### config.mk
export PLATFORM = ihp-sg13g2
export DESIGN_NAME = var_delay15_align
export DESIGN_NICKNAME = d
export VERILOG_FILES = /design/src/rtl/var_delay15_align.sv
export SDC_FILE = /design/constraint.sdc
export NUM_CORES = 1
export LEC_CHECK = 0
export BUFFER_PORTS_ARGS = -buffer_cell sg13g2_buf_2
export CAP_MARGIN = 20
export CORE_ASPECT_RATIO = 0.75
export CORE_MARGIN = 20
export CORE_UTILIZATION = 40
export CTS_BUF_LIST = sg13g2_buf_8
export CTS_CLUSTER_SIZE = 7
export DETAILED_ROUTE_END_ITERATION = 8
export PLACE_DENSITY_LB_ADDON = 0.12
export REMOVE_ABC_BUFFERS = 1
export SLEW_MARGIN = 20
export SYNTH_ARGS = -nofsm -noshare
export SYNTH_HDL_FRONTEND = slang
export SYNTH_SLANG_ARGS = --single-unit
### constraint.sdc
create_clock -name clk -period 2.4 [get_ports clk]
set_clock_uncertainty 0.15 [all_clocks]
set_input_delay 0.48 -clock clk [delete_from_list [all_inputs] [get_ports clk]]
set_output_delay 0.48 -clock clk [all_outputs]
set_load 0.01 [all_outputs]
### src/rtl/var_delay15_align.sv
// rtl/var_delay15_align.sv - closed-loop tap scan, seek and lock monitor for var_delay15
//
// Scans all 16 taps of the attached var_delay15 starting from the current tap.
// For each tap it counts the cycles where ref_sig and dly_sig differ. It then
// steps the line to the first tap that gave the lowest count, and keeps checking
// that tap in back-to-back windows.
//
// Ports:
//   clk        clock shared with var_delay15
//   rst        synchronous active-high reset; must also reset var_delay15
//   start      begin a scan from IDLE, MONITOR or FAIL (ignored while busy)
//   ref_sig    reference stream
//   dly_sig    var_delay15.out_sig
//   inc_pulse  registered single-cycle increment to var_delay15.inc_pulse
//   tap        mirror of the delay-line length (0..15)
//   best_err   lowest window error count seen in the last scan
//   busy       high while scanning or seeking
//   locked     high while monitoring a good tap
//   fail       high after a scan found no acceptable tap, or after lock loss
//
// Optional macro VAR_DELAY15_AUTO_RELOCK_EN: when lock is lost, start a fresh
// scan automatically instead of going to FAIL.
module var_delay15_align #(
    parameter int WIN_LEN    = 64,
    parameter int ERR_TOL    = 0,
    parameter int SETTLE_CYC = 2,
    localparam int CW        = $clog2(WIN_LEN + 1)
) (
    input  logic          clk,
    input  logic          rst,
    input  logic          start,
    input  logic          ref_sig,
    input  logic          dly_sig,
    output logic          inc_pulse,
    output logic [3:0]    tap,
    output logic [CW-1:0] best_err,
    output logic          busy,
    output logic          locked,
    output logic          fail
);
    localparam int SW = $clog2(SETTLE_CYC + 1);

    typedef enum logic [2:0] {
        S_IDLE,
        S_SETTLE,
        S_MEASURE,
        S_STEP,
        S_SEEK,
        S_MONITOR,
        S_FAIL
    } state_t;

    state_t        state;
    logic [3:0]    best_tap;
    logic [3:0]    scan_idx;
    logic [CW-1:0] err;
    logic [CW-1:0] win_cnt;
    logic [SW-1:0] set_cnt;

    logic [CW-1:0] err_next;
    logic [3:0]    tap_next;
    logic          mis;
    logic          win_last;
    logic          set_last;
    logic          lost;
    logic          best_err_ok;
    logic          scan_go;

    assign mis         = ref_sig ^ dly_sig;
    assign win_last    = (win_cnt == CW'(WIN_LEN - 1));
    assign set_last    = (set_cnt == SW'(SETTLE_CYC - 1));
    // Delay line samples inc_pulse on the same edge that the mirror advances.
    assign tap_next    = tap + {3'd0, inc_pulse};
    assign lost        = int'(err_next) > ERR_TOL;
    assign best_err_ok = int'(best_err) <= ERR_TOL;

    // Error count including the current cycle, saturating at WIN_LEN.
    always_comb begin
        err_next = err;
        if (mis && (err != CW'(WIN_LEN))) begin
            err_next = err + 1'b1;
        end
    end

    // Conditions that open a new scan. This block overrides the per-state update below.
    always_comb begin
        scan_go = 1'b0;
        if (start && (state == S_IDLE || state == S_MONITOR || state == S_FAIL)) begin
            scan_go = 1'b1;
        end
`ifdef VAR_DELAY15_AUTO_RELOCK_EN
        if (state == S_MONITOR && win_last && lost) begin
            scan_go = 1'b1;
        end
`else
        if (state == S_IDLE && !start) begin
            scan_go = 1'b0;
        end
`endif
    end

    always_ff @(posedge clk) begin
        if (rst) begin
            state     <= S_IDLE;
            inc_pulse <= 1'b0;
            tap       <= 4'd0;
            best_err  <= '1;
            best_tap  <= 4'd0;
            scan_idx  <= 4'd0;
            err       <= '0;
            win_cnt   <= '0;
            set_cnt   <= '0;
            busy      <= 1'b0;
            locked    <= 1'b0;
            fail      <= 1'b0;
        end else begin
            inc_pulse <= 1'b0;
            tap       <= tap_next;

            case (state)
                S_SETTLE: begin
                    if (set_last) begin
                        set_cnt <= '0;
                        err     <= '0;
                        win_cnt <= '0;
                        state   <= S_MEASURE;
                    end else begin
                        set_cnt <= set_cnt + 1'b1;
                    end
                end

                S_MEASURE: begin
                    if (win_last) begin
                        err     <= '0;
                        win_cnt <= '0;
                        // Strict compare: the first tap reaching the minimum is kept.
                        if (err_next < best_err) begin
                            best_err <= err_next;
                            best_tap <= tap;
                        end
                        if (scan_idx == 4'd15) begin
                            state <= S_SEEK;
                        end else begin
                            state     <= S_STEP;
                            inc_pulse <= 1'b1;
                        end
                    end else begin
                        err     <= err_next;
                        win_cnt <= win_cnt + 1'b1;
                    end
                end

                S_STEP: begin
                    scan_idx <= scan_idx + 4'd1;
                    set_cnt  <= '0;
                    state    <= S_SETTLE;
                end

                S_SEEK: begin
                    // Look one pulse ahead so that back-to-back pulses stop on best_tap.
                    if (tap_next != best_tap) begin
                        inc_pulse <= 1'b1;
                    end else begin
                        busy    <= 1'b0;
                        err     <= '0;
                        win_cnt <= '0;
                        if (best_err_ok) begin
                            state  <= S_MONITOR;
                            locked <= 1'b1;
                        end else begin
                            state <= S_FAIL;
                            fail  <= 1'b1;
                        end
                    end
                end

                S_MONITOR: begin
                    if (win_last) begin
                        err     <= '0;
                        win_cnt <= '0;
`ifdef VAR_DELAY15_AUTO_RELOCK_EN
                        // Lock loss is handled by the scan restart below.
`else
                        if (lost) begin
                            state  <= S_FAIL;
                            locked <= 1'b0;
                            fail   <= 1'b1;
                        end
`endif
                    end else begin
                        err     <= err_next;
                        win_cnt <= win_cnt + 1'b1;
                    end
                end

                default: begin
                end
            endcase

            if (scan_go) begin
                state    <= S_SETTLE;
                best_err <= '1;
                best_tap <= tap_next;
                scan_idx <= 4'd0;
                set_cnt  <= '0;
                err      <= '0;
                win_cnt  <= '0;
                busy     <= 1'b1;
                locked   <= 1'b0;
                fail     <= 1'b0;
            end
        end
    end

endmodule

==> flow_summary.html, run 1 <==
<table>
<tr><th>Metric</th><th>Value</th></tr>
<tr><th colspan="2">STA</th></tr>
<tr><td>Achievable frequency</td><td>435.2 MHz</td></tr>
<tr><td>Final min period</td><td>2298 ps</td></tr>
<tr><td>Sum of negative setup slack</td><td>0 ps</td></tr>
<tr><td>Final worst-path cycle share</td><td>95.75%</td></tr>
<tr><td>Count of endpoints failing setup in the final report</td><td>0</td></tr>
<tr><td>Total count of hold-check failures in the final report</td><td>0</td></tr>
<tr><td>RSZ-0062 raised after global routing</td><td>false</td></tr>
<tr><td>Max-fanout violation count</td><td>0</td></tr>
<tr><td>Final count of pins violating max slew</td><td>0</td></tr>
<tr><td>Worst hold margin</td><td>126.2 ps</td></tr>
<tr><td>Pin slew with the least headroom to its limit</td><td>339.9 ps</td></tr>
<tr><td>Relative max-transition margin</td><td>86.45%</td></tr>
<tr><th colspan="2">Critical path</th></tr>
<tr><td>Crit-path max FO</td><td>8</td></tr>
<tr><td>Cell mode on critical path</td><td>sg13g2_buf_2</td></tr>
<tr><td>Cell-by-cell trace of the critical path</td><td>buf_2 -&gt; xor2_1 -&gt; buf_2 -&gt; a221oi_1 -&gt; a22oi_1 -&gt; or4_1 -&gt; a21oi_2 -&gt; nand4_1 -&gt; buf_4 -&gt; nor3_2 -&gt; buf_2 -&gt; or3_2 -&gt; a21o_1</td></tr>
<tr><td>Reg-to-reg critical path startpoint</td><td>err[1]</td></tr>
<tr><td>R2r worst-path depth</td><td>12</td></tr>
<tr><td>Required time of the critical path</td><td>2310 ps</td></tr>
<tr><td>Worst path slowest cell</td><td>sg13g2_or4_1</td></tr>
<tr><td>Type of the setup path with the least slack</td><td>in -&gt; reg</td></tr>
<tr><td>Slack of the worst reg-to-reg path</td><td>170 ps</td></tr>
<tr><td>Critical Path AT</td><td>2210 ps</td></tr>
<tr><td>Largest stage delay on the critical path</td><td>280 ps</td></tr>
<tr><td>Endpoint of the lowest-slack register-to-register path</td><td>best_err[5]</td></tr>
<tr><td>Endpoint class of the critical path</td><td>flop</td></tr>
<tr><td>Kind of start point of the critical path</td><td>input pin</td></tr>
<tr><th colspan="2">Global routing</th></tr>
<tr><td>Initial antenna violation count</td><td>0</td></tr>
<tr><td>First-pass GRT wire length</td><td>15190 um</td></tr>
<tr><td>Remaining global-route overflow</td><td>0</td></tr>
<tr><td>Number of global-route vias before repair</td><td>2622</td></tr>
<tr><td>Pin count of the biggest net entering global routing</td><td>9</td></tr>
<tr><td>Total Routing Usage GR</td><td>5.526%</td></tr>
<tr><th colspan="2">Finish</th></tr>
<tr><td>Share of the core filled with cells in the final layout</td><td>49.95%</td></tr>
<tr><td>Share of layout cells above drive strength 1</td><td>11.62%</td></tr>
<tr><td>Growth of design area from synthesis to finish</td><td>16.29%</td></tr>
<tr><td>Number of inserted diodes</td><td>0</td></tr>
<tr><td>Number of nets in the layout</td><td>440</td></tr>
<tr><td>Final Instance Area</td><td>5830 um^2</td></tr>
<tr><td>Most used cells in the layout excluding fill and tap cells</td><td>sg13g2_nor2_1, sg13g2_dfrbpq_1, sg13g2_tiehi, sg13g2_o21ai_1, sg13g2_a21oi_1</td></tr>
<tr><td>Commonest non-fill, non-tap cell in the layout</td><td>sg13g2_nor2_1</td></tr>
<tr><td>Area occupied by multi-input gates</td><td>2718 um^2</td></tr>
<tr><td>Area occupied by registers</td><td>2058 um^2</td></tr>
<tr><td>Filler Cells Inserted</td><td>694</td></tr>
<tr><th colspan="2">Die</th></tr>
<tr><td>Width of the chip</td><td>169.3 um</td></tr>
<tr><td>Die area</td><td>23180 um^2</td></tr>
<tr><td>Core Area</td><td>11670 um^2</td></tr>
<tr><td>DIE HEIGHT</td><td>137.0 um</td></tr>
<tr><td>Number of tap cells inserted</td><td>0</td></tr>
<tr><td>Initial core utilization</td><td>42.96%</td></tr>
<tr><td>Rows</td><td>24</td></tr>
<tr><td>Number of ports placed on the die boundary</td><td>20</td></tr>
<tr><th colspan="2">CTS</th></tr>
<tr><td>Count of hold-fix buffers inserted at cts</td><td>0</td></tr>
<tr><td>TritonCTS buffer count</td><td>9</td></tr>
<tr><td>Clock latency at the later pin of the worst-skew pair</td><td>180 ps</td></tr>
<tr><td>Maximum level of the CTS H-tree</td><td>3</td></tr>
<tr><td>Num Clock Sinks</td><td>42</td></tr>
<tr><td>Cell at the root of the clock tree</td><td>sg13g2_buf_8</td></tr>
<tr><td>Clock slew at the register clock pins of the worst setup and hold paths</td><td>30 ps</td></tr>
<tr><td>Maximum buffer depth of the clock tree</td><td>2</td></tr>
<tr><td>CTS tree</td><td>done</td></tr>
<tr><th colspan="2">Run status</th></tr>
<tr><td>Status</td><td>finished clean</td></tr>
<tr><th colspan="2">Synth</th></tr>
<tr><td>Register area share after synthesis</td><td>41.04%</td></tr>
<tr><td>YS warnings</td><td>1</td></tr>
<tr><td>Share of the synthesized area in the top cell type</td><td>41.04%</td></tr>
<tr><td>Number of unique standard cell types used by synthesis</td><td>35</td></tr>
<tr><td>Syn Std Cell Area</td><td>5013 um^2</td></tr>
<tr><td>Synthesized area per cell</td><td>14.32 um^2</td></tr>
<tr><td>Post-synthesis cell type with the largest combined area</td><td>sg13g2_dfrbpq_1</td></tr>
<tr><td>Top cells by area in the synthesized netlist</td><td>sg13g2_dfrbpq_1, sg13g2_o21ai_1, sg13g2_nor2_1</td></tr>
<tr><td>FF+latch count, synth</td><td>42</td></tr>
<tr><td>Synthesized instance count</td><td>350</td></tr>
<tr><td>Post-synth top flop</td><td>sg13g2_dfrbpq_1</td></tr>
<tr><th colspan="2">Power</th></tr>
<tr><td>Leakage power summed over all cells</td><td>387.1 nW</td></tr>
<tr><td>PD cells</td><td>254.5 nW/um^2</td></tr>
<tr><td>IR Drop Worst-Case VDD</td><td>3982 uV</td></tr>
<tr><th colspan="2">Route</th></tr>
<tr><td>Drt total wl</td><td>9275 um</td></tr>
<tr><td>Number of iterations in the first detailed-routing pass</td><td>4</td></tr>
<tr><td>DRT iter0 DRCs</td><td>130</td></tr>
<tr><td>Detail Route Antenna Nets</td><td>0</td></tr>
<tr><td>Average detailed-routed wire length per instance</td><td>21.13 um</td></tr>
<tr><td>Vias post-DR</td><td>2610</td></tr>
<tr><td>Drt drc</td><td>0</td></tr>
<tr><td>Routed via count divided by cell count</td><td>5.945</td></tr>
<tr><th colspan="2">Place</th></tr>
<tr><td>Placed cell areas</td><td>5570 um^2</td></tr>
<tr><td>GPL Wtd Cong</td><td>0.4781</td></tr>
<tr><td>Count of port buffers added during placement</td><td>19</td></tr>
<tr><td>HPWL after detailed placement</td><td>7183 um</td></tr>
<tr><th colspan="2">Worst hold path</th></tr>
<tr><td>Worst hold path startpoint</td><td>set_cnt[1]</td></tr>
<tr><td>Worst min-delay path class</td><td>reg -&gt; reg</td></tr>
<tr><td>Worst Hold Depth</td><td>2</td></tr>
<tr><td>Hold-critical path endpoint</td><td>set_cnt[1]</td></tr>
<tr><th colspan="2">Job</th></tr>
<tr><td>Max cap viols</td><td>0</td></tr>
</table>
==> area by class of cell <==
| cell class | count | share of cell area, % |
|---|---|---|
| multi-input cells | 276 | 46.62 |
| repair buffers | 48 | 7.158 |
| inverters | 16 | 1.494 |
| clock buffers | 9 | 3.641 |
| clock inverters | 6 | 0.5602 |
| tie cells | 42 | 5.229 |
| flip-flops and latches | 42 | 35.29 |
==> synth_stat cells, drive strengths merged (6+ instances only) <==
master,instances
a21oi,35
o21ai,37
buf,15
nor2,47
inv,16
xor2,6
nor3,16
nand2,25
or2,7
and4,6
a22oi,8
xnor2,11
nor2b,7
nand3,19
or3,6
and3,11
dfrbpq,42
==> power breakdown <==
part	total [mW]	switching [mW]	internal, mW
registers	0.939	0.00281	0.936
clock network	0.479	0.195	0.283
logic	0.0658	0.0467	0.0190
==> how the worst max path moves through the flow <==
stage	slack, ps	startpoint	depth (start not counted)	endpoint
finish	100	ref_sig	13	best_err[5]
global route	20	ref_sig	13	best_err[4]
CTS	150	ref_sig	13	best_err[5]
detailed placement	-20	ref_sig	13	best_err[4]
global placement	30	ref_sig	13	best_err[5]
floorplan	-290	ref_sig	10	best_err[5]
==> critical path, delay by kind of cell <==
family | cells | cell delay (ps)
AOI/OAI and AO/OA | 4 | 550
and+or+nand+nor | 4 | 590
buffers and inverters | 4 | 460
xor gates and xnor gates | 1 | 110
==> through the flow <==
step,setup slack (ps),instances,total power [mW]
after detailed placement,-15.95,423,1.013
after global placement,31.84,423,1.012
after CTS,148.9,438,1.501
final,101.9,439,1.484
after floorplan,-288.3,376,0.9867
after global routing,22.85,439,1.532
==> repair_timing <==
item,CTS,global route
setup buffers,0,1
endpoints found under the setup margin,0,4
resized for setup,0,1
==> flip-flops by register name, summed over array words and instances, names as in the netlist <==
signal	cells
state	3
busy	1
best_tap	4
fail	1
win_cnt	7
inc_pulse	1
tap	4
set_cnt	2
locked	1
err	7
scan_idx	4
best_err	7
==> metal layers <==
| metal | vias to the layer above | routed length [um] | part of all wire [%] | track usage, % |
|---|---|---|---|---|
| Metal1 | 1398 | - | - | - |
| Metal2 | 1158 | 4493 | 48 | 12.52 |
| Metal3 | 54 | 4565 | 49 | 9.828 |
| Metal4 | 0 | 216 | 2.3 | 0 |
| Metal5 | - | 0 | 0 | 0 |
==> kinds of logic (layout without fill, tap and decap cells) <==
kind of cell / count (synthesis) / after routing / share of synthesized area (%)
other cells: 1 / 42 / 0.1448
simple gates: 168 / 168 / 30.98
mux: 1 / 1 / 0.3619
flops: 42 / 42 / 41.04
xor+xnor: 17 / 17 / 4.922
buf+inv: 31 / 79 / 4.742
compound gates: 90 / 90 / 17.80
(Power assumes the default switching activity.)
==> run 2, diff against run 1 <==
- CORE_UTILIZATION: 40 -> 59
- clock period: 2.4 -> 2.77 ns (I/O delays scaled with it)
==> run 2 against run 1 <==
  * Setup slack gained 180 ps
  * Utilization increased by 21 points
  * First-iteration DRC count rose by 28%
  * Critical path type unchanged
  * Largest power group unchanged
  * Clock-buffer cell count unchanged
==> flow_summary.html, run 2 (synthesis gave the netlist of run 1 again) <==
<table>
<tr><th>Metric</th><th>Value</th></tr>
<tr><th colspan="2">Global routing</th></tr>
<tr><td>Number of global-route vias before repair</td><td>2630</td></tr>
<tr><td>Initial antenna violation count</td><td>0</td></tr>
<tr><td>Remaining global-route overflow</td><td>0</td></tr>
<tr><td>Total Routing Usage GR</td><td>7.420%</td></tr>
<tr><td>Pin count of the biggest net entering global routing</td><td>9</td></tr>
<tr><td>First-pass GRT wire length</td><td>15080 um</td></tr>
<tr><th colspan="2">CTS</th></tr>
<tr><td>Maximum buffer depth of the clock tree</td><td>2</td></tr>
<tr><td>Cell at the root of the clock tree</td><td>sg13g2_buf_8</td></tr>
<tr><td>Clock latency at the later pin of the worst-skew pair</td><td>170 ps</td></tr>
<tr><td>Buffers inserted during post-CTS setup optimization</td><td>0</td></tr>
<tr><td>Maximum level of the CTS H-tree</td><td>3</td></tr>
<tr><td>TritonCTS buffer count</td><td>9</td></tr>
<tr><td>Gates resized, CTS repair</td><td>0</td></tr>
<tr><td>Clock slew at the register clock pins of the worst setup and hold paths</td><td>30 ps</td></tr>
<tr><td>CTS tree</td><td>done</td></tr>
<tr><td>Num Clock Sinks</td><td>42</td></tr>
<tr><td>Count of hold-fix buffers inserted at cts</td><td>0</td></tr>
<tr><th colspan="2">STA</th></tr>
<tr><td>Sum of negative setup slack</td><td>0 ps</td></tr>
<tr><td>Relative max-transition margin</td><td>86.55%</td></tr>
<tr><td>Final count of pins violating max slew</td><td>0</td></tr>
<tr><td>Pin slew with the least headroom to its limit</td><td>337.2 ps</td></tr>
<tr><td>Final worst-path cycle share</td><td>89.95%</td></tr>
<tr><td>Max-fanout violation count</td><td>0</td></tr>
<tr><td>Total count of hold-check failures in the final report</td><td>0</td></tr>
<tr><td>Achievable frequency</td><td>401.4 MHz</td></tr>
<tr><td>Final min period</td><td>2492 ps</td></tr>
<tr><td>Count of endpoints failing setup in the final report</td><td>0</td></tr>
<tr><td>RSZ-0062 raised after global routing</td><td>false</td></tr>
<tr><td>Worst hold margin</td><td>138.7 ps</td></tr>
<tr><th colspan="2">Power</th></tr>
<tr><td>Net switching power figure</td><td>0.2053 mW</td></tr>
<tr><td>Leakage power summed over all cells</td><td>164.5 nW</td></tr>
<tr><td>Switching share of total power</td><td>16.08%</td></tr>
<tr><td>IR Drop Worst-Case VDD</td><td>2200 uV</td></tr>
<tr><td>Internal power component</td><td>1.072 mW</td></tr>
<tr><td>PD cells</td><td>223.4 nW/um^2</td></tr>
<tr><td>Sequential cell fraction of total power</td><td>63.7%</td></tr>
<tr><td>Proportion of power drawn by the clock network</td><td>32.0%</td></tr>
<tr><td>Comb pwr share</td><td>4.3%</td></tr>
<tr><th colspan="2">Critical path</th></tr>
<tr><td>Endpoint of the lowest-slack register-to-register path</td><td>best_err[5]</td></tr>
<tr><td>Kind of start point of the critical path</td><td>input pin</td></tr>
<tr><td>Critical Path AT</td><td>2400 ps</td></tr>
<tr><td>Reg-to-reg critical path startpoint</td><td>err[1]</td></tr>
<tr><td>R2r worst-path depth</td><td>11</td></tr>
<tr><td>Type of the setup path with the least slack</td><td>in -&gt; reg</td></tr>
<tr><td>Launch point of the worst path</td><td>ref_sig</td></tr>
<tr><td>Crit-path max FO</td><td>8</td></tr>
<tr><td>Capture point of the worst path</td><td>best_err[5]</td></tr>
<tr><td>Required time of the critical path</td><td>2680 ps</td></tr>
<tr><td>Endpoint class of the critical path</td><td>flop</td></tr>
<tr><td>Slack of the worst reg-to-reg path</td><td>400 ps</td></tr>
<tr><th colspan="2">Finish</th></tr>
<tr><td>Growth of design area from synthesis to finish</td><td>14.01%</td></tr>
<tr><td>Share of the core filled with cells in the final layout</td><td>71.27%</td></tr>
<tr><td>Final Instance Area</td><td>5715 um^2</td></tr>
<tr><td>Share of layout cells above drive strength 1</td><td>9.790%</td></tr>
<tr><td>Final non-filler cell total</td><td>429</td></tr>
<tr><td>Largest registers ranked by flip-flop count</td><td>best_err: 7 flops, err: 7 flops, win_cnt: 7 flops</td></tr>
<tr><td>Number of inserted diodes</td><td>0</td></tr>
<tr><td>Most used cells in the layout excluding fill and tap cells</td><td>sg13g2_nor2_1, sg13g2_dfrbpq_1, sg13g2_tiehi, sg13g2_o21ai_1, sg13g2_a21oi_1</td></tr>
<tr><td>Number of nets in the layout</td><td>430</td></tr>
<tr><td>Commonest non-fill, non-tap cell in the layout</td><td>sg13g2_nor2_1</td></tr>
<tr><td>Filler Cells Inserted</td><td>405</td></tr>
<tr><th colspan="2">Die</th></tr>
<tr><td>Width of the chip</td><td>146.4 um</td></tr>
<tr><td>Core Area</td><td>8020 um^2</td></tr>
<tr><td>Rows</td><td>20</td></tr>
<tr><td>Number of ports placed on the die boundary</td><td>20</td></tr>
<tr><td>Initial core utilization</td><td>62.51%</td></tr>
<tr><td>Number of tap cells inserted</td><td>0</td></tr>
<tr><td>Die area</td><td>17550 um^2</td></tr>
<tr><td>DIE HEIGHT</td><td>119.8 um</td></tr>
<tr><th colspan="2">Route</th></tr>
<tr><td>Total length of routed Metal3 wires</td><td>4431 um</td></tr>
<tr><td>Vias post-DR</td><td>2677</td></tr>
<tr><td>Drt total wl</td><td>9033 um</td></tr>
<tr><td>Detail Route Antenna Nets</td><td>0</td></tr>
<tr><td>Average detailed-routed wire length per instance</td><td>21.06 um</td></tr>
<tr><td>Wire length the detailed router placed on Metal2</td><td>4294 um</td></tr>
<tr><td>Routed via count divided by cell count</td><td>6.240</td></tr>
<tr><td>Wire length on Metal4</td><td>307 um</td></tr>
<tr><td>Number of iterations in the first detailed-routing pass</td><td>4</td></tr>
<tr><td>Drt drc</td><td>0</td></tr>
<tr><td>DRT iter0 DRCs</td><td>167</td></tr>
<tr><th colspan="2">Worst hold path</th></tr>
<tr><td>Worst min-delay path class</td><td>reg -&gt; reg</td></tr>
<tr><th colspan="2">Place</th></tr>
<tr><td>GPL Wtd Cong</td><td>0.4896</td></tr>
<tr><td>Count of port buffers added during placement</td><td>19</td></tr>
<tr><td>Placed Cells incl. Taps</td><td>414</td></tr>
<tr><td>Placed cell areas</td><td>5470 um^2</td></tr>
<tr><td>HPWL after detailed placement</td><td>6918 um</td></tr>
<tr><th colspan="2">Job</th></tr>
<tr><td>Max cap viols</td><td>0</td></tr>
<tr><th colspan="2">Run status</th></tr>
<tr><td>Status</td><td>finished clean</td></tr>
</table>
==> run 2: cell count changes in the layout (fill, tap and decap cells not counted) <==
cell / change
sg13g2_buf_2: -6
sg13g2_buf_4: -1
sg13g2_nor3_1: +1
sg13g2_buf_1: -2
sg13g2_nor3_2: -1
sg13g2_buf_8: -1
==> run 2: how the worst min path moves through the flow <==
stage               startpoint         end  slack (ps)  cells past startpoint
global placement    win_cnt[6]  win_cnt[6]         120                      2
global route              fail        fail         150                      2
finish                    fail        fail         140                      2
detailed placement        fail        fail         130                      2
floorplan           set_cnt[1]  set_cnt[1]         110                      2
CTS                       fail        fail         140                      2
==> run 2: final cells by class <==
| class | count | area (um^2) | share of cell area [%] |
|---|---|---|---|
| sequential | 42 | 2058 | 36.00 |
| multi-input combinational | 276 | 2711 | 47.43 |
| inverter | 16 | 87.09 | 1.524 |
| clock buffer | 9 | 212.3 | 3.714 |
| timing repair buffer | 38 | 310.3 | 5.429 |
| clock inverter | 6 | 32.66 | 0.5714 |
| tie | 42 | 304.8 | 5.333 |
==> run 2: power by group through the flow <==
| stage | logic, mW | registers, mW | clock network (mW) |
|---|---|---|---|
| global route | 0.0619 | 0.814 | 0.438 |
| global placement | 0.0523 | 0.821 | 0 |
| floorplan | 0.0334 | 0.821 | 0 |
| finish | 0.0546 | 0.814 | 0.409 |
| detailed placement | 0.0531 | 0.821 | 0 |
| CTS | 0.0534 | 0.814 | 0.417 |
==> run 2: layer usage <==
layer	global-route usage, %	part of all wire (%)	vias to the layer above
Metal2	17.72	48	1230
Metal1	-	-	1383
Metal5	0	0	-
Metal3	12.63	49	64
Metal4	0	3.4	0
==> run 2: stage by stage <==
stage / setup slack [ps] / power (mW)
3_5_place_dp: 154.2 / 0.8740
2_1_floorplan: 7.685 / 0.8549
4_1_cts: 326.3 / 1.284
6_report: 278.5 / 1.277
3_3_place_gp: 233.2 / 0.8731
5_1_grt: 204.0 / 1.313
==> run 2: critical path, cell delays in order <==
cell	delay, ps
sg13g2_buf_2	70
sg13g2_xor2_1	110
sg13g2_buf_1	130
sg13g2_a221oi_1	270
sg13g2_a22oi_1	130
sg13g2_or4_1	270
sg13g2_a21oi_2	80
sg13g2_nand4_1	230
sg13g2_nor3_2	120
sg13g2_buf_1	200
sg13g2_or3_2	140
sg13g2_a21o_1	90
